$ cat config.mk
export PLATFORM = ihp-sg13g2
export DESIGN_NAME = y86_fetch_seq
export DESIGN_NICKNAME = d
export VERILOG_FILES = /design/src/rtl/y86_fetch_seq.sv
export SDC_FILE = /design/constraint.sdc
export NUM_CORES = 1
export LEC_CHECK = 0
export ABC_AREA = 1
export BUFFER_PORTS_ARGS = -buffer_cell sg13g2_buf_2
export CAP_MARGIN = 10
export CORE_AREA = 18 18 205 208
export DETAILED_ROUTE_END_ITERATION = 16
export DIE_AREA = 0 0 223 226
export GPL_ROUTABILITY_DRIVEN = 0
export PLACE_DENSITY = 0.92
export SYNTH_ARGS = -nofsm -noshare
export SYNTH_HDL_FRONTEND = slang
export SYNTH_SLANG_ARGS = --single-unit
$ cat constraint.sdc
create_clock -name clk -period 3.85 [get_ports clk]
set_input_delay 0.385 -clock clk [delete_from_list [all_inputs] [get_ports clk]]
set_output_delay 0.385 -clock clk [all_outputs]
set_load 0.02 [all_outputs]
$ cat src/rtl/y86_fetch_seq.sv
// rtl/y86_fetch_seq.sv - sequential Y86-64 fetch unit, one instruction byte per req/ack
//
// Ports:
//   clk, rst_n           clock (rising edge), asynchronous active-low reset
//   fetch_start/start_pc one-cycle strobe and PC of the instruction to fetch
//   busy, done           fetch in progress / one-cycle completion pulse
//   mem_req/mem_addr     byte read request and address (stable while mem_req)
//   mem_ack/mem_data     read completion with data byte
//   mem_err              address error, qualified by mem_ack
//   icode, ifun, rA, rB  decoded instruction fields (rA/rB = 0xF when absent)
//   valC, valP           little-endian constant, address of next instruction
//   stat                 1=AOK 2=HLT 3=ADR 4=INS
module y86_fetch_seq #(
    parameter int MEM_TIMEOUT = 0,
    parameter int AW          = 64
) (
    input  logic          clk,
    input  logic          rst_n,
    input  logic          fetch_start,
    input  logic [AW-1:0] start_pc,
    output logic          busy,
    output logic          done,
    output logic          mem_req,
    output logic [AW-1:0] mem_addr,
    input  logic          mem_ack,
    input  logic [7:0]    mem_data,
    input  logic          mem_err,
    output logic [3:0]    icode,
    output logic [3:0]    ifun,
    output logic [3:0]    rA,
    output logic [3:0]    rB,
    output logic [63:0]   valC,
    output logic [AW-1:0] valP,
    output logic [2:0]    stat
);

    localparam logic [2:0] STAT_AOK = 3'd1;
    localparam logic [2:0] STAT_HLT = 3'd2;
    localparam logic [2:0] STAT_ADR = 3'd3;
    localparam logic [2:0] STAT_INS = 3'd4;

    localparam logic        TO_EN   = (MEM_TIMEOUT > 0);
    localparam logic [31:0] TO_LAST = (MEM_TIMEOUT > 0) ? 32'(MEM_TIMEOUT - 1) : 32'd0;

    typedef enum logic [2:0] {
        S_IDLE,
        S_BYTE0,
        S_REGS,
        S_CONST,
        S_DONE
    } state_t;

    state_t        state;
    state_t        state_next;
    state_t        byte0_next;
    logic [AW-1:0] pc_r;
    logic [3:0]    idx;       // bytes successfully read in this fetch
    logic [2:0]    cidx;      // constant byte position
    logic [31:0]   wait_cnt;  // consecutive requested cycles without ack
    logic          accept;
    logic          need_const;
    logic          timeout_hit;

    assign accept     = (state == S_IDLE) && fetch_start;
    assign mem_addr   = pc_r + {{(AW-4){1'b0}}, idx};
    assign need_const = (icode == 4'h3) || (icode == 4'h4) || (icode == 4'h5);
    // The Nth unanswered cycle ends the fetch; the counter holds N-1 at that point.
    assign timeout_hit = TO_EN && mem_req && !mem_ack && (wait_cnt == TO_LAST);

    // Where the first byte sends us, by its opcode nibble. Illegal opcodes,
    // halt and 1-byte instructions all finish immediately.
    always_comb begin
        byte0_next = S_DONE;
        case (mem_data[7:4])
            4'h2, 4'h3, 4'h4, 4'h5, 4'h6, 4'hA, 4'hB: byte0_next = S_REGS;
            4'h7, 4'h8:                               byte0_next = S_CONST;
            default:                                  byte0_next = S_DONE;
        endcase
    end

    always_ff @(posedge clk or negedge rst_n) begin
        if (!rst_n) begin
            state <= S_IDLE;
        end else begin
            state <= state_next;
        end
    end

    always_comb begin
        state_next = state;
        case (state)
            S_IDLE: begin
                if (fetch_start) state_next = S_BYTE0;
            end
            S_BYTE0: begin
                if (mem_ack)          state_next = mem_err ? S_DONE : byte0_next;
                else if (timeout_hit) state_next = S_DONE;
            end
            S_REGS: begin
                if (mem_ack)          state_next = (mem_err || !need_const) ? S_DONE : S_CONST;
                else if (timeout_hit) state_next = S_DONE;
            end
            S_CONST: begin
                if (mem_ack)          state_next = (mem_err || cidx == 3'd7) ? S_DONE : S_CONST;
                else if (timeout_hit) state_next = S_DONE;
            end
            S_DONE:  state_next = S_IDLE;
            default: state_next = S_IDLE;
        endcase
    end

    // busy covers the DONE cycle where valP is formed; done is registered out of
    // that cycle, so it rises exactly as busy falls.
    always_comb begin
        busy    = 1'b0;
        mem_req = 1'b0;
        case (state)
            S_BYTE0, S_REGS, S_CONST: begin
                busy    = 1'b1;
                mem_req = 1'b1;
            end
            S_DONE:  busy = 1'b1;
            default: ;
        endcase
    end

    always_ff @(posedge clk or negedge rst_n) begin
        if (!rst_n) begin
            pc_r     <= '0;
            idx      <= 4'd0;
            cidx     <= 3'd0;
            wait_cnt <= 32'd0;
            icode    <= 4'h0;
            ifun     <= 4'h0;
            rA       <= 4'hF;
            rB       <= 4'hF;
            valC     <= 64'd0;
            valP     <= '0;
            stat     <= STAT_AOK;
            done     <= 1'b0;
        end else begin
            done <= (state == S_DONE);
            if (accept) begin
                pc_r     <= start_pc;
                idx      <= 4'd0;
                cidx     <= 3'd0;
                wait_cnt <= 32'd0;
                rA       <= 4'hF;
                rB       <= 4'hF;
                valC     <= 64'd0;
                stat     <= STAT_AOK;
            end else if (mem_req) begin
                if (mem_ack) begin
                    wait_cnt <= 32'd0;
                    if (mem_err) begin
                        stat <= STAT_ADR;
                    end else begin
                        idx <= idx + 4'd1;
                        case (state)
                            S_BYTE0: begin
                                icode <= mem_data[7:4];
                                ifun  <= mem_data[3:0];
                                if (mem_data[7:4] > 4'hB)       stat <= STAT_INS;
                                else if (mem_data[7:4] == 4'h0) stat <= STAT_HLT;
                            end
                            S_REGS: begin
                                rA <= mem_data[7:4];
                                rB <= mem_data[3:0];
                            end
                            S_CONST: begin
                                valC[{cidx, 3'b000} +: 8] <= mem_data;
                                cidx                      <= cidx + 3'd1;
                            end
                            default: ;
                        endcase
                    end
                end else if (timeout_hit) begin
                    stat <= STAT_ADR;
                end else begin
                    wait_cnt <= wait_cnt + 32'd1;
                end
            end else if (state == S_DONE) begin
                // idx counts only good bytes, so this is right for errors too
                valP <= pc_r + {{(AW-4){1'b0}}, idx};
            end
        end
    end

endmodule

==> impl_metrics.ini, run 1 <==
[critical_path]
reg2reg_depth = 23
start_kind = register
critPathRequiredTime_ps = 3460
cp-end-kind = primary output
cp.arrival_ps = 3460
path_class = register to primary output
path_max_fanout = 5
r2r-end = valP[60]$_DFFE_PN0P_
r2r_setup_slack_ps = 560
r2r_start = pc_r[0]$_DFFE_PN0P_

[cts]
cts_tree = done
cts_sinks = 222
hold_buffers = 0
clockRootBuffer = buf_8
htree_levels = 2
cts_buffers = 33
path_clk_slew_ps = 30
clock_path_buffers = 3
clkLatencyLatePin_ps = 300

[logic_synthesis]
ys_top_cells_by_area = dfrbpq_1 (60%), mux2_1 (9.3%), nand2_1 (5.8%), o21ai_1 (4.3%), nor2_1 (3.8%)
avgSynthCellArea_um2 = 18.4
synth-seq-cells = 222
synth_seq_area_share_pct = 59.9
synth_area_um2 = 18100
synth_nets = 1061
synth_top_area_share_pct = 59.9
synth_warnings = 1
yosysTopAreaCell = dfrbpq_1
syn_inst = 984
synth_cell_type_count = 27

[sta]
setup_ws_ps = 3.99
post-route-period-util_pct = 99.9
skew_ps = 10.8
relSlewSlack_pct = 82.7
drv_slew = 0
drv_fanout = 0
worst_pin_slew_ps = 434
max_freq_ghz = 0.260
hold_viol_final = 0
period_minus_slack_ps = 3850
setup_viol = 0

[route]
dr.pass1.iters = 5
drt_drc_violations_left = 0
antenna_left = 0
num_vias = 8945
wire_per_inst_um = 35.1
drtIter0Drc = 592
routed_wl_um = 48100
vias_per_cell = 6.52

[finish]
syn2layout_area_growth_pct = 24.8
fill_cells = 1493
final_cell_mix = buf_2 (294), dfrbpq_1 (221), nand2_1 (145), inv_1 (110), nor2_1 (94)
stdcell_area_um2 = 22700
insertedDiodeCount = 0
multi_input_area_um2 = 6450
drive_gt1_share_pct = 25.2
final_common_cell = buf_2
fin_nets = 1449
seq_area_um2 = 10900

[floorplan]
rows = 50
dieArea_um2 = 50400
start_util_pct = 51.4
coreArea_um2 = 35300
tap_cells = 0
die_w_um = 223
die_y_um = 226
pin_count = 291

[pwr]
power_density_nw_per_um2 = 400
peakVddDrop_mv = 7.41
fin_total_pwr_w = 0.00906
leakagePower_nw = 992

[global_route]
first_global_vias = 8564
antenna_found_initial = 0
overflow = 0
grt.total_usage_pct = 11.5
grt_pass1_wl_um = 66900
grt_max_degree = 9

[place]
postPlaceCellArea_um2 = 21100
numPortBuffers = 290
place_hpwl_um = 34500
dpl_worst_slack_ps = 208

[min_path]
worstHoldEndpoint = rB[0]$_DFFE_PN1P_
hold_path.class = primary input to register
whs_path_depth = 2
hold_start = mem_data[0]

[run_status]
outcome = complete, no violations

[run]
maxCapViolations = 0
registers in the layout (all words and copies together) (netlist names):
signal and flops:
ifun 4, state 3, rA 4, cidx 3, pc_r 64, stat 3
idx 4, icode 4, valP 64, valC 64, rB 4, done 1
layout make-up:
type / instances / area share [%]
clock buffer: 33 / 6.13
multi-input combinational: 621 / 28.5
clock inverter: 1 / 0.0320
sequential: 222 / 48.0
timing repair buffer: 383 / 14.7
inverter: 111 / 2.69
layer usage:
| layer | part of all wire [%] | wire length (um) | up-vias | GRT usage, % |
|---|---|---|---|---|
| Metal4 | 5.6 | 2710 | 8 | 0.248 |
| Metal5 | 0.071 | 34 | - | 0 |
| Metal1 | - | - | 4192 | - |
| Metal2 | 50 | 24100 | 4292 | 28.6 |
| Metal3 | 44 | 21200 | 453 | 18.0 |
cells in the mapped netlist:
| cell type | number |
|---|---|
| a21o_1 | 8 |
| o21ai_1 | 86 |
| inv_1 | 110 |
| nor2_2 | 1 |
| a22oi_1 | 4 |
| nor2b_1 | 6 |
| buf_4 | 1 |
| mux2_1 | 93 |
| buf_2 | 1 |
| nor3_2 | 6 |
| and3_1 | 3 |
| nand4_1 | 10 |
| nand3_1 | 20 |
| inv_4 | 1 |
| and2_1 | 4 |
| nand2_1 | 145 |
| xnor2_1 | 34 |
| dfrbpq_1 | 222 |
| nor2_1 | 94 |
| nand2_2 | 5 |
| nand3b_1 | 1 |
| nand2b_1 | 4 |
| buf_1 | 28 |
| nor4_1 | 5 |
| a21oi_1 | 53 |
| nor3_1 | 25 |
| xor2_1 | 14 |
critical path: stages (launching register included):
cell and delay, ps:
dfrbpq_1 210, nand2_2 70, o21ai_1 150, nand2_2 80, nand3_1 60, nand4_1 170
nor3_2 200, nand4_1 300, nor3_2 210, buf_1 120, nand4_1 110, buf_1 160
nor3_2 150, nand4_1 150, buf_2 130, nor3_2 170, nand4_1 200, buf_1 140
nor2_1 90, xnor2_1 170, buf_2 150
kinds of logic (layout without fill, tap and decap cells):
group	Yosys count	after routing	share of synthesized area [%]
buffers and inverters	141	528	4.61
DFF	222	222	59.9
and+or+nand+nor	329	329	14.6
muxes	93	93	9.30
AOI/OAI and AO/OA	151	151	7.75
xor gates and xnor gates	48	48	3.84
repair_timing:
action,4_1_cts,5_1_grt
gates resized for setup,0,3
setup buffers,4,20
pin swaps,4,9
endpoints found under the setup margin,5,16
cloned,0,0
worst max path at each step:
| stage | startpoint | cells after the start | to |
|---|---|---|---|
| 6_report | pc_r[0]$_DFFE_PN0P_ | 20 | mem_addr[59] |
| 3_5_place_dp | idx[0]$_DFFE_PN0P_ | 18 | mem_addr[63] |
| 2_1_floorplan | idx[0]$_DFFE_PN0P_ | 18 | mem_addr[60] |
| 3_3_place_gp | idx[0]$_DFFE_PN0P_ | 18 | mem_addr[63] |
| 5_1_grt | pc_r[0]$_DFFE_PN0P_ | 20 | mem_addr[59] |
| 4_1_cts | idx[0]$_DFFE_PN0P_ | 18 | mem_addr[63] |
power breakdown:
part	total [W]	internal [W]	switching, W
Sequential	0.00460	0.00420	0.000404
Clock	0.00180	0.00115	0.000649
Combinational	0.00266	0.00104	0.00162
Total	0.00906	0.00639	0.00267
stage by stage:
step / utilization (%) / hold slack (ps) / instances / TNS [ps]
3_5_place_dp: 59.7 / 282 / 1313 / 0
2_1_floorplan: - / 268 / 984 / 0
3_3_place_gp: 59.7 / 277 / 1313 / 0
6_report: 64.2 / 256 / 1371 / 0
4_1_cts: 63.7 / 237 / 1351 / -97.1
5_1_grt: 64.2 / 234 / 1371 / -1330
(Power assumes the default switching activity.)
==> inputs of run 2 (changes only) <==
GPL_TIMING_DRIVEN = 0   (was default)
==> impl_metrics.ini, run 2 (synthesis gave the netlist of run 1 again) <==
[place]
dp.cells = 1329
postPlaceCellArea_um2 = 21200
numPortBuffers = 285
place_hpwl_um = 36800

[sta]
post-route-period-util_pct = 96.4
period_minus_slack_ps = 3710
relSlewSlack_pct = 85.1
max_freq_ghz = 0.269
drv_fanout = 0
setup_viol = 0
hold_viol_final = 0
skew_ps = 11.2
drv_slew = 0
worst_pin_slew_ps = 373
fin_hold_ws_ps = 253

[global_route]
first_global_vias = 8826
grt.total_usage_pct = 12.3
overflow = 0
antenna_found_initial = 0
grt_max_degree = 9
grt_pass1_wl_um = 70600

[cts]
clock_path_buffers = 3
clockRootBuffer = buf_8
clkLatencyLatePin_ps = 300
cts_sinks = 222
hold_buffers = 0
cts_tree = done
htree_levels = 2
cts_buffers = 33
path_clk_slew_ps = 30

[finish]
syn2layout_area_growth_pct = 26.3
final_common_cell = buf_2
final_cells = 1409
stdcell_area_um2 = 22900
fill_cells = 1533
reg_top3 = pc_r x64, valC x64, valP x64
final_util_pct = 64.9
final_cell_mix = buf_2 (289), dfrbpq_1 (218), nand2_1 (145), buf_1 (131), inv_1 (110)
drive_gt1_share_pct = 24.3
insertedDiodeCount = 0
fin_nets = 1487

[min_path]
hold_path.class = primary input to register
hold_start = mem_data[0]
whs_path_depth = 2
worstHoldEndpoint = rB[0]$_DFFE_PN1P_

[pwr]
leakagePower_nw = 968
power_density_nw_per_um2 = 397
fin_total_pwr_w = 0.00910
peakVddDrop_mv = 7.19

[critical_path]
path_class = register to primary output
reg2reg_depth = 24
r2r_setup_slack_ps = 690
cp.arrival_ps = 3330
start_kind = register
cp-end-kind = primary output
r2r-end = valP[60]$_DFFE_PN0P_
critPathRequiredTime_ps = 3460
r2r_start = idx[0]$_DFFE_PN0P_
path_max_fanout = 5

[floorplan]
tap_cells = 0
start_util_pct = 51.4
die_w_um = 223
die_y_um = 226
pin_count = 291
dieArea_um2 = 50400
rows = 50
coreArea_um2 = 35300

[run_status]
outcome = complete, no violations

[run]
maxCapViolations = 0

[route]
vias_per_cell = 6.49
num_vias = 9142
dr.pass1.iters = 4
drt_drc_violations_left = 0
antenna_left = 0
drtIter0Drc = 684
wire_per_inst_um = 35.5
routed_wl_um = 50000
==> run 2: changes by cell type in the layout (fill, tap and decap cells not counted), sizes merged <==
cell,change
buf,+38
==> run 2: per-layer routing <==
layer   track usage, %  vias to the layer above  wire, um  part of all wire (%)
Metal5               0                        -        82                  0.16
Metal4           0.436                       10      3190                   6.4
Metal3            19.5                      475     22300                    44
Metal2            30.2                     4383     24500                    49
Metal1               -                     4274         -                     -
==> run 2: per-stage QoR <==
| stage | setup TNS (ps) | setup WS (ps) |
|---|---|---|
| after floorplan | 0 | 947 |
| after global routing | -258 | -85.7 |
| after CTS | 0 | 20.0 |
| final | 0 | 137 |
| after global placement | 0 | 152 |
| after detailed placement | -25.3 | -25.3 |
==> run 2: layout make-up <==
cell class                      instances  area [um2]  share of cell area, %
Buffer                                 30         227                  0.990
Clock buffer                           33        1390                   6.06
Clock inverter                          1        7.26                 0.0317
Inverter                              111         610                   2.66
Multi-Input combinational cell        621        6440                   28.1
Sequential cell                       222       10900                   47.5
Timing Repair Buffer                  391        3360                   14.7
==> run 2: worst max path at each step <==
stage / slack (ps) / cells past startpoint / endpoint / startpoint
after detailed placement: -30 / 18 / mem_addr[63] / idx[0]$_DFFE_PN0P_
after CTS: 20 / 19 / mem_addr[63] / idx[0]$_DFFE_PN0P_
after global placement: 150 / 18 / mem_addr[63] / idx[0]$_DFFE_PN0P_
after global routing: -90 / 31 / mem_addr[17] / idx[0]$_DFFE_PN0P_
after floorplan: 950 / 18 / mem_addr[60] / idx[0]$_DFFE_PN0P_
final: 140 / 21 / mem_addr[63] / idx[0]$_DFFE_PN0P_
==> run 2: what timing repair did <==
action / in CTS / in global routing
pin swaps: 5 / 11
gates resized for setup: 1 / 4
setup buffers: 8 / 38
setup endpoints to repair: 8 / 13
==> run 2: critical path: stages (launching register included) <==
cell and delay [ps]:
dfrbpq_2 200, nand2_2 70, o21ai_1 150, nand2_2 70, nand3_1 60, nand4_1 90, buf_2 110, nor3_2 160
nand4_1 200, nor3_2 150, nand4_1 140, buf_1 150, nor3_1 200, nand4_1 190, buf_2 130, nor3_2 200
nand4_1 180, buf_1 120, nor3_2 110, nand3_1 120, and2_1 100, buf_2 100
==> run 2: power breakdown <==
part           internal (W)  switching [W]
registers           0.00420       0.000394
logic               0.00106        0.00163
clock network       0.00115       0.000667
==> inputs of run 3 (changes only) <==
CAP_MARGIN = default   (was 10)
MAX_ROUTING_LAYER = Metal4   (was default)
==> impl_metrics.ini, run 3 (synthesis gave the netlist of run 1 again) <==
[cts]
cts_buffers = 33
cts_tree = done
clkLatencyLatePin_ps = 300
clockRootBuffer = buf_8
cts_sinks = 222
htree_levels = 2
clock_path_buffers = 3
path_clk_slew_ps = 30

[finish]
insertedDiodeCount = 0
fin_nets = 1487
final_cell_mix = buf_2 (289), dfrbpq_1 (218), nand2_1 (145), buf_1 (131), inv_1 (110)
drive_gt1_share_pct = 24.3
final_common_cell = buf_2
final_cells = 1409
syn2layout_area_growth_pct = 26.3
fill_cells = 1533
reg_top3 = pc_r x64, valC x64, valP x64

[sta]
skew_ps = 10.9
setup_viol = 0
hold_viol_final = 0
post-route-period-util_pct = 96.1
fin_hold_ws_ps = 256
worst_pin_slew_ps = 380
setup-tns-final_ps = 0
max_freq_ghz = 0.270
drv_fanout = 0
drv_slew = 0
period_minus_slack_ps = 3700
relSlewSlack_pct = 84.9

[run_status]
outcome = complete, no violations

[critical_path]
path_max_fanout = 5
critPathRequiredTime_ps = 3460
cp.arrival_ps = 3310
start_kind = register
path_class = register to primary output
cp-end-kind = primary output

[route]
drtIter0Drc = 732
num_vias = 9137
wire_per_inst_um = 35.5
dr.pass1.iters = 4
vias_per_cell = 6.48
drt_drc_violations_left = 0
routed_wl_um = 50000
antenna_left = 0

[floorplan]
die_y_um = 226
die_w_um = 223
tap_cells = 0
rows = 50
start_util_pct = 51.4
coreArea_um2 = 35300
pin_count = 291
dieArea_um2 = 50400

[min_path]
hold_path.class = primary input to register

[global_route]
overflow = 0
antenna_found_initial = 0
grt_pass1_wl_um = 70800
grt_max_degree = 9
grt.total_usage_pct = 16.9
first_global_vias = 8868

[pwr]
leakagePower_nw = 968
power_density_nw_per_um2 = 397
peakVddDrop_mv = 7.24

[run]
maxCapViolations = 0

[place]
numPortBuffers = 285
dp.cells = 1329
place_hpwl_um = 36800
[run 3: cell counts in the layout (fill, tap and decap cells not counted)]
No cell type changed its count.
[run 3: worst paths after layout]
check | end | cells past startpoint | start | slack [ps]
max in group asynchronous | valC[54]$_DFFE_PN0P_ | 6 | rst_n | 2410
setup / recovery | mem_addr[63] | 21 | idx[0]$_DFFE_PN0P_ | 150
hold / removal | rB[0]$_DFFE_PN1P_ | 2 | mem_data[0] | 260
hold reg to reg | stat[1]$_DFFE_PN0P_ | 2 | stat[1]$_DFFE_PN0P_ | 290
setup reg to reg | valP[60]$_DFFE_PN0P_ | 24 | idx[0]$_DFFE_PN0P_ | 700
min in group asynchronous | stat[2]$_DFFE_PN0P_ | 3 | rst_n | 590
[run 3: cell type report]
class	instances	area, um2	share of cell area, %
Timing Repair Buffer	391	3360	14.7
Clock buffer	33	1390	6.06
Buffer	30	227	0.990
Multi-Input combinational cell	621	6440	28.1
Inverter	111	610	2.66
Sequential cell	222	10900	47.5
Clock inverter	1	7.26	0.0317
[run 3: where the power goes]
group	internal (W)	total (W)	switching, W
clock network	0.00115	0.00181	0.000664
logic	0.00106	0.00270	0.00164
registers	0.00420	0.00459	0.000393
[run 3: timing repair]
action	4_1_cts	5_1_grt
cloned	0	0
pin swaps	5	11
endpoints found under the hold margin	0	0
setup buffers	8	38
gates resized for setup	1	4
setup endpoints to repair	8	13
hold buffers	0	0
[run 3: through the flow]
stage / util (%) / instance area [um2] / worst slack [ps] / power [W]
after global placement: 58.8 / 20700 / 152 / 0.00700
after detailed placement: 60.0 / 21200 / -25.3 / 0.00716
after floorplan: - / 18100 / 947 / 0.00600
after global routing: 64.9 / 22900 / -86.1 / 0.00939
after CTS: 64.1 / 22600 / 20.0 / 0.00902
final: 64.9 / 22900 / 152 / 0.00910
[run 3: layer usage]
| layer | global-route usage, % | wire [um] | up-vias |
|---|---|---|---|
| Metal1 | - | - | 4273 |
| Metal2 | 30.3 | 24600 | 4402 |
| Metal3 | 19.4 | 22300 | 462 |
| Metal4 | 0.376 | 3060 | 0 |
| Metal5 | - | 0 | - |
[run 3: worst max-delay path: stages, from the launching register on]
cell and delay [ps]:
dfrbpq_2 200, nand2_2 70, o21ai_1 150, nand2_2 70, nand3_1 60, nand4_1 100
buf_2 110, nor3_2 150, nand4_1 210, nor3_2 150, nand4_1 150, buf_1 150
nor3_1 200, nand4_1 180, buf_2 130, nor3_2 190, nand4_1 170, buf_1 120
nor3_2 110, nand3_1 120, and2_1 110, buf_2 110
